<file path="src/rtl/key_event_queue.sv">
// key_event_queue
//   Turns debounced key press/release ticks into SHORT / LONG / REPEAT /
//   RELEASE events and queues them in a small show-ahead FIFO.
// Ports:
//   clk, reset      system clock, synchronous active-high reset
//   neg_tick        one-cycle debounced press pulse
//   pos_tick        one-cycle debounced release pulse
//   kcode[2:0]      key code, valid from the cycle after neg_tick (0 = invalid)
//   rd_en           pop head entry (ignored when empty)
//   clr_ovf         clear sticky overflow flag
//   ev_data[4:0]    head entry {type[1:0], key[2:0]}; holds last value when empty
//   ev_empty        FIFO empty
//   ev_full         FIFO full
//   ev_count[AW:0]  entries held
//   overflow        sticky: an event was dropped
module key_event_queue #(
  parameter int TICK_DIV  = 22118,
  parameter int LONG_MS   = 800,
  parameter int REPEAT_MS = 200,
  parameter int AW        = 3
) (
  input  logic          clk,
  input  logic          reset,
  input  logic          neg_tick,
  input  logic          pos_tick,
  input  logic [2:0]    kcode,
  input  logic          rd_en,
  input  logic          clr_ovf,
  output logic [4:0]    ev_data,
  output logic          ev_empty,
  output logic          ev_full,
  output logic [AW:0]   ev_count,
  output logic          overflow
);

  localparam int PW = (TICK_DIV > 1) ? $clog2(TICK_DIV) : 1;
  localparam int DEPTH = 1 << AW;
  localparam logic [AW:0] FULL_CNT = {1'b1, {AW{1'b0}}};

  typedef enum logic [2:0] {
    IDLE    = 3'd0,
    CAPTURE = 3'd1,
    HELD    = 3'd2,
    REPEAT  = 3'd3,
    IGNORE  = 3'd4
  } state_t;

  state_t      state, state_nxt;
  logic [2:0]  key_reg;
  logic [PW-1:0] presc;
  logic [15:0] ms_cnt;
  logic        ms_tick;
  logic        tmr_clr;
  logic        push;
  logic [1:0]  push_type;
  logic [4:0]  push_data;
  logic        long_hit, rpt_hit;

  assign ms_tick  = (presc == PW'(TICK_DIV - 1));
  assign long_hit = (ms_cnt == 16'(LONG_MS));
  assign rpt_hit  = (ms_cnt == 16'(REPEAT_MS));
  assign push_data = {push_type, key_reg};

  // State register
  always_ff @(posedge clk) begin
    if (reset) state <= IDLE;
    else       state <= state_nxt;
  end

  // Next-state logic; release has priority over a timer match
  always_comb begin
    state_nxt = state;
    case (state)
      IDLE:    if (neg_tick) state_nxt = CAPTURE;
      CAPTURE: state_nxt = (kcode == '0) ? IGNORE : HELD;
      HELD: begin
        if (pos_tick)      state_nxt = IDLE;
        else if (long_hit) state_nxt = REPEAT;
      end
      REPEAT:  if (pos_tick) state_nxt = IDLE;
      IGNORE:  if (pos_tick) state_nxt = IDLE;
      default: state_nxt = IDLE;
    endcase
  end

  // FSM outputs: event push and time-base clear
  always_comb begin
    push      = 1'b0;
    push_type = 2'b00;
    tmr_clr   = 1'b0;
    case (state)
      CAPTURE: tmr_clr = 1'b1;
      HELD: begin
        if (pos_tick) begin
          push      = 1'b1;
          push_type = 2'b00;
        end else if (long_hit) begin
          push      = 1'b1;
          push_type = 2'b01;
          tmr_clr   = 1'b1;
        end
      end
      REPEAT: begin
        if (pos_tick) begin
          push      = 1'b1;
          push_type = 2'b11;
        end else if (rpt_hit) begin
          push      = 1'b1;
          push_type = 2'b10;
          tmr_clr   = 1'b1;
        end
      end
      default: ;
    endcase
  end

  // Key latch
  always_ff @(posedge clk) begin
    if (reset)                 key_reg <= '0;
    else if (state == CAPTURE) key_reg <= kcode;
  end

  // 1 ms time base and saturating ms counter
  always_ff @(posedge clk) begin
    if (reset || tmr_clr) begin
      presc  <= '0;
      ms_cnt <= '0;
    end else if (ms_tick) begin
      presc <= '0;
      if (ms_cnt != 16'hFFFF) ms_cnt <= ms_cnt + 16'd1;
    end else begin
      presc <= presc + PW'(1);
    end
  end

  // FIFO
  logic [4:0]  mem [DEPTH];
  logic [AW:0] wr_ptr, rd_ptr, wr_nxt, rd_nxt, count;
  logic        do_pop, do_wr, drop;

  assign count    = wr_ptr - rd_ptr;
  assign ev_count = count;
  assign ev_empty = (count == '0);
  assign ev_full  = (count == FULL_CNT);
  assign do_pop   = rd_en && !ev_empty;
  assign do_wr    = push && (!ev_full || do_pop);
  assign drop     = push && ev_full && !do_pop;
  assign rd_nxt   = rd_ptr + {{AW{1'b0}}, do_pop};
  assign wr_nxt   = wr_ptr + {{AW{1'b0}}, do_wr};

  always_ff @(posedge clk) begin
    if (do_wr) mem[wr_ptr[AW-1:0]] <= push_data;
  end

  // ev_data is registered from the post-edge head; when the new head is the
  // slot being written this cycle it is taken straight from push_data.
  always_ff @(posedge clk) begin
    if (reset) begin
      wr_ptr   <= '0;
      rd_ptr   <= '0;
      ev_data  <= '0;
      overflow <= 1'b0;
    end else begin
      wr_ptr <= wr_nxt;
      rd_ptr <= rd_nxt;
      if (wr_nxt != rd_nxt)
        ev_data <= (do_wr && (wr_ptr == rd_nxt)) ? push_data : mem[rd_nxt[AW-1:0]];
      if (drop)         overflow <= 1'b1;
      else if (clr_ovf) overflow <= 1'b0;
    end
  end

endmodule

</file>
<file path="config.mk">
export PLATFORM = ihp-sg13g2
export DESIGN_NAME = key_event_queue
export DESIGN_NICKNAME = d
export VERILOG_FILES = /design/src/rtl/key_event_queue.sv
export SDC_FILE = /design/constraint.sdc
export NUM_CORES = 1
export LEC_CHECK = 0
export ABC_AREA = 1
export ABC_CLOCK_PERIOD_IN_PS = 2100
export BUFFER_PORTS_ARGS = -buffer_cell sg13g2_buf_2
export CORE_MARGIN = 20
export CORE_UTILIZATION = 42
export CTS_CLUSTER_SIZE = 4
export DETAILED_ROUTE_END_ITERATION = 6
export SETUP_SLACK_MARGIN = 0.02
export SLEW_MARGIN = 20
export SYNTH_ARGS = -nofsm -noshare
export SYNTH_HDL_FRONTEND = slang
export SYNTH_SLANG_ARGS = --single-unit
</file>
<file path="constraint.sdc">
create_clock -name clk -period 2.1 [get_ports clk]
set_input_delay 0.315 -clock clk [delete_from_list [all_inputs] [get_ports clk]]
set_output_delay 0.315 -clock clk [all_outputs]
set_load 0.05 [all_outputs]
</file>
==> impl_metrics.yaml <==
outcome:
  outcome: "finished with violations"
  violations: "fanout limit"
global_route:
  grt_pass1_wl_um: 25700
  antenna_found_initial: 0
  grt_use_total: 0.06490
  grt_overflow: 0
  grt_start_max_net_pins: 17
  grt_pass1_vias: 4239
job:
  cap_violations: 0
route:
  dr.pass1.iters: 4
  wl_metal3_um: 6610
  via_count: 4343
  finalWirelength_um: 16320
  vias_per_cell: 5.547
  wl_metal2_um: 9263
  metal4_length_um: 442
  ant_nets: 0
  wl_per_cell_um: 20.84
  drt_iter0_drc: 186
  drc: 0
power:
  pwr-share-seq: 0.463
  p_sw_frac: 0.2663
  p_clk_frac: 0.292
  pwr_density_cell_nw_per_um2: 527.4
  p_comb_frac: 0.246
  p_int_mw: 4.201
  switchingPower_mw: 1.525
  total_power_mw: 5.726
  ir_worst_vdd_mv: 7.643
  leakagePower_nw: 682.5
synthesis:
  synth_area_leaders: "dfrbpq_1 (50%), nand2_1 (8.5%), nand3_1 (6.9%), nor2_1 (4.8%), o21ai_1 (4.8%)"
  synth.top_cell.area_share: 0.4954
  synth.avg_cell_area_sq_um: 14.52
  ys_top_cells_by_count: "nand2_1 (106), dfrbpq_1 (91), nand3_1 (68), inv_1 (62), nor2_1 (60)"
  ys.flop_type: "dfrbpq_1"
  synth_largest_area_cell: "dfrbpq_1"
  synth.most_common_cell: "nand2_1"
  syn_area_sq_um: 8999
  syn_inst: 620
  ys_seq_area_frac: 0.4954
  ys_ff_latch: 91
  ys.warnings.count: 1
  netlist-cell-type-count: 33
clock_network:
  hold_buffers: 0
  cts_max_level: 4
  cts.clk_slew.worst_paths_ns: 0.03
  cts_buffers: 17
  cts_buffer_depth: 2
  clock_sink_count: 91
  root_buffer: "buf_8"
  tritoncts: "done"
  clk_latency_ns: 0.30
timing:
  whs_ns: 0.2110
  finalHoldViolations: 0
  slew-limit-headroom: 0.8272
  setup_slack_ns: 0.1019
  drv_fanout: 1
  post-route-period-util: 0.9515
  fmax_mhz: 500.5
  period_needed_ns: 1.998
  maxSlewViolCount: 0
  fin_skew_ns: 0.009873
  setup_viol: 0
  tightest_slew_ns: 0.4332
  finalSetupTns_ns: 0
worst_setup_path:
  reg2reg_slack_ns: 0.10
  cp.required_ns: 2.28
  start_kind: "flip-flop"
  end_kind: "flip-flop"
  arrival_ns: 2.18
  worstSetupPathType: "flip-flop to flip-flop"
  crit_fanout: 4
layout:
  largest_reg_flops: 40
  drive_gt1_frac: 0.09962
  diodes: 0
  fill_cells: 1200
  final_cells: 783
  multi_input_area_sq_um: 3957
  area_growth_pct: 20.65
  nNetsFinal: 789
  fin_area_sq_um: 10860
  fin_util: 0.5180
  ff_latch_area_sq_um: 4458
place:
  pre_cts_ws_ns: 0.007368
  placement.io_buffers: 20
  dp_cells: 751
  gp_congestion: 0.4879
  placed_cell_area_sq_um: 9943
  dp_hpwl_um: 12730
die:
  taps: 0
  rows: 38
  core_sq_um: 20960
  start_util: 0.4294
  die_h_um: 186.4
  io_pins: 21
  dieArea_sq_um: 34740
  die_width_um: 186.4
worst_hold_path:
  min_path_type: "input port to flip-flop"
## cells by family after synthesis
logic type	Yosys count	share of synthesized area
flip-flops	91	0.4954
other	1	0.0008065
AND/OR/NAND/NOR	343	0.3244
AO/OA/AOI/OAI	77	0.08387
XOR/XNOR	17	0.02742
buffers and inverters	91	0.06815
## cell usage in the layout (no fill, tap or decap), types with 2 or more instances in the layout
cell type / instances
tiehi: 91
nor2_2: 5
nand2_1: 102
nor3_1: 34
buf_16: 16
nand4_1: 7
inv_1: 67
buf_1: 47
nor2b_2: 2
buf_4: 3
a21oi_1: 18
and2_1: 3
inv_4: 2
dfrbpq_1: 91
xor2_1: 8
xnor2_1: 9
nand2_2: 10
nor2_1: 57
nor2b_1: 6
nor4_1: 4
nand3_1: 68
nand2b_1: 26
a21oi_2: 9
buf_2: 26
o21ai_1: 48
nand3b_1: 15
## power groups by stage
stage          logic, mW  registers [mW]  clock network [mW]
2_1_floorplan      0.992            2.69                   0
3_3_place_gp        1.32            2.67                   0
3_5_place_dp        1.35            2.67                   0
4_1_cts             1.35            2.65                1.70
5_1_grt             1.54            2.66                1.77
6_report            1.41            2.65                1.67
## cell type report
cell class	count	area share
Clock buffer	17	0.06902
Clock inverter	5	0.002507
Inverter	66	0.03543
Multi-Input combinational cell	437	0.3645
Sequential cell	91	0.4106
Tie cell	91	0.06083
Timing Repair Buffer	76	0.05715
## metal layers
metal   GRT usage  vias to the layer above  share of wire
Metal3    0.09851                       88           0.40
Metal4          0                        2          0.027
Metal2     0.1690                     1913           0.57
Metal5          0                        -        0.00031
Metal1          -                     2340              -
## final timing paths
kind,to,startpoint,cells after the start
worst max-delay path,ev_data[1],wr_ptr[1],15
worst min-delay path,wr_ptr[2],reset,2
worst max register to register,ev_data[1],wr_ptr[1],15
worst min register to register,presc[0],presc[0],1
## timing repair
item | CTS | global route
setup buffers | 0 | 10
resized for setup | 1 | 14
setup endpoints to repair | 4 | 8
pin swaps | 0 | 5
## critical path, cell delays in order (launching register included)
cell and delay, ns:
dfrbpq_1 0.24, inv_8 0.04, nand2_2 0.04, nor2b_2 0.16, nand2_2 0.07, nor3_2 0.12
nand3_1 0.18, nand3_1 0.12, buf_1 0.10, buf_1 0.08, xnor2_1 0.09, nand4_1 0.25
buf_1 0.15, nor3_1 0.14, a21oi_2 0.06, a21oi_2 0.07
Note: power is estimated with default switching activity, not from simulation.
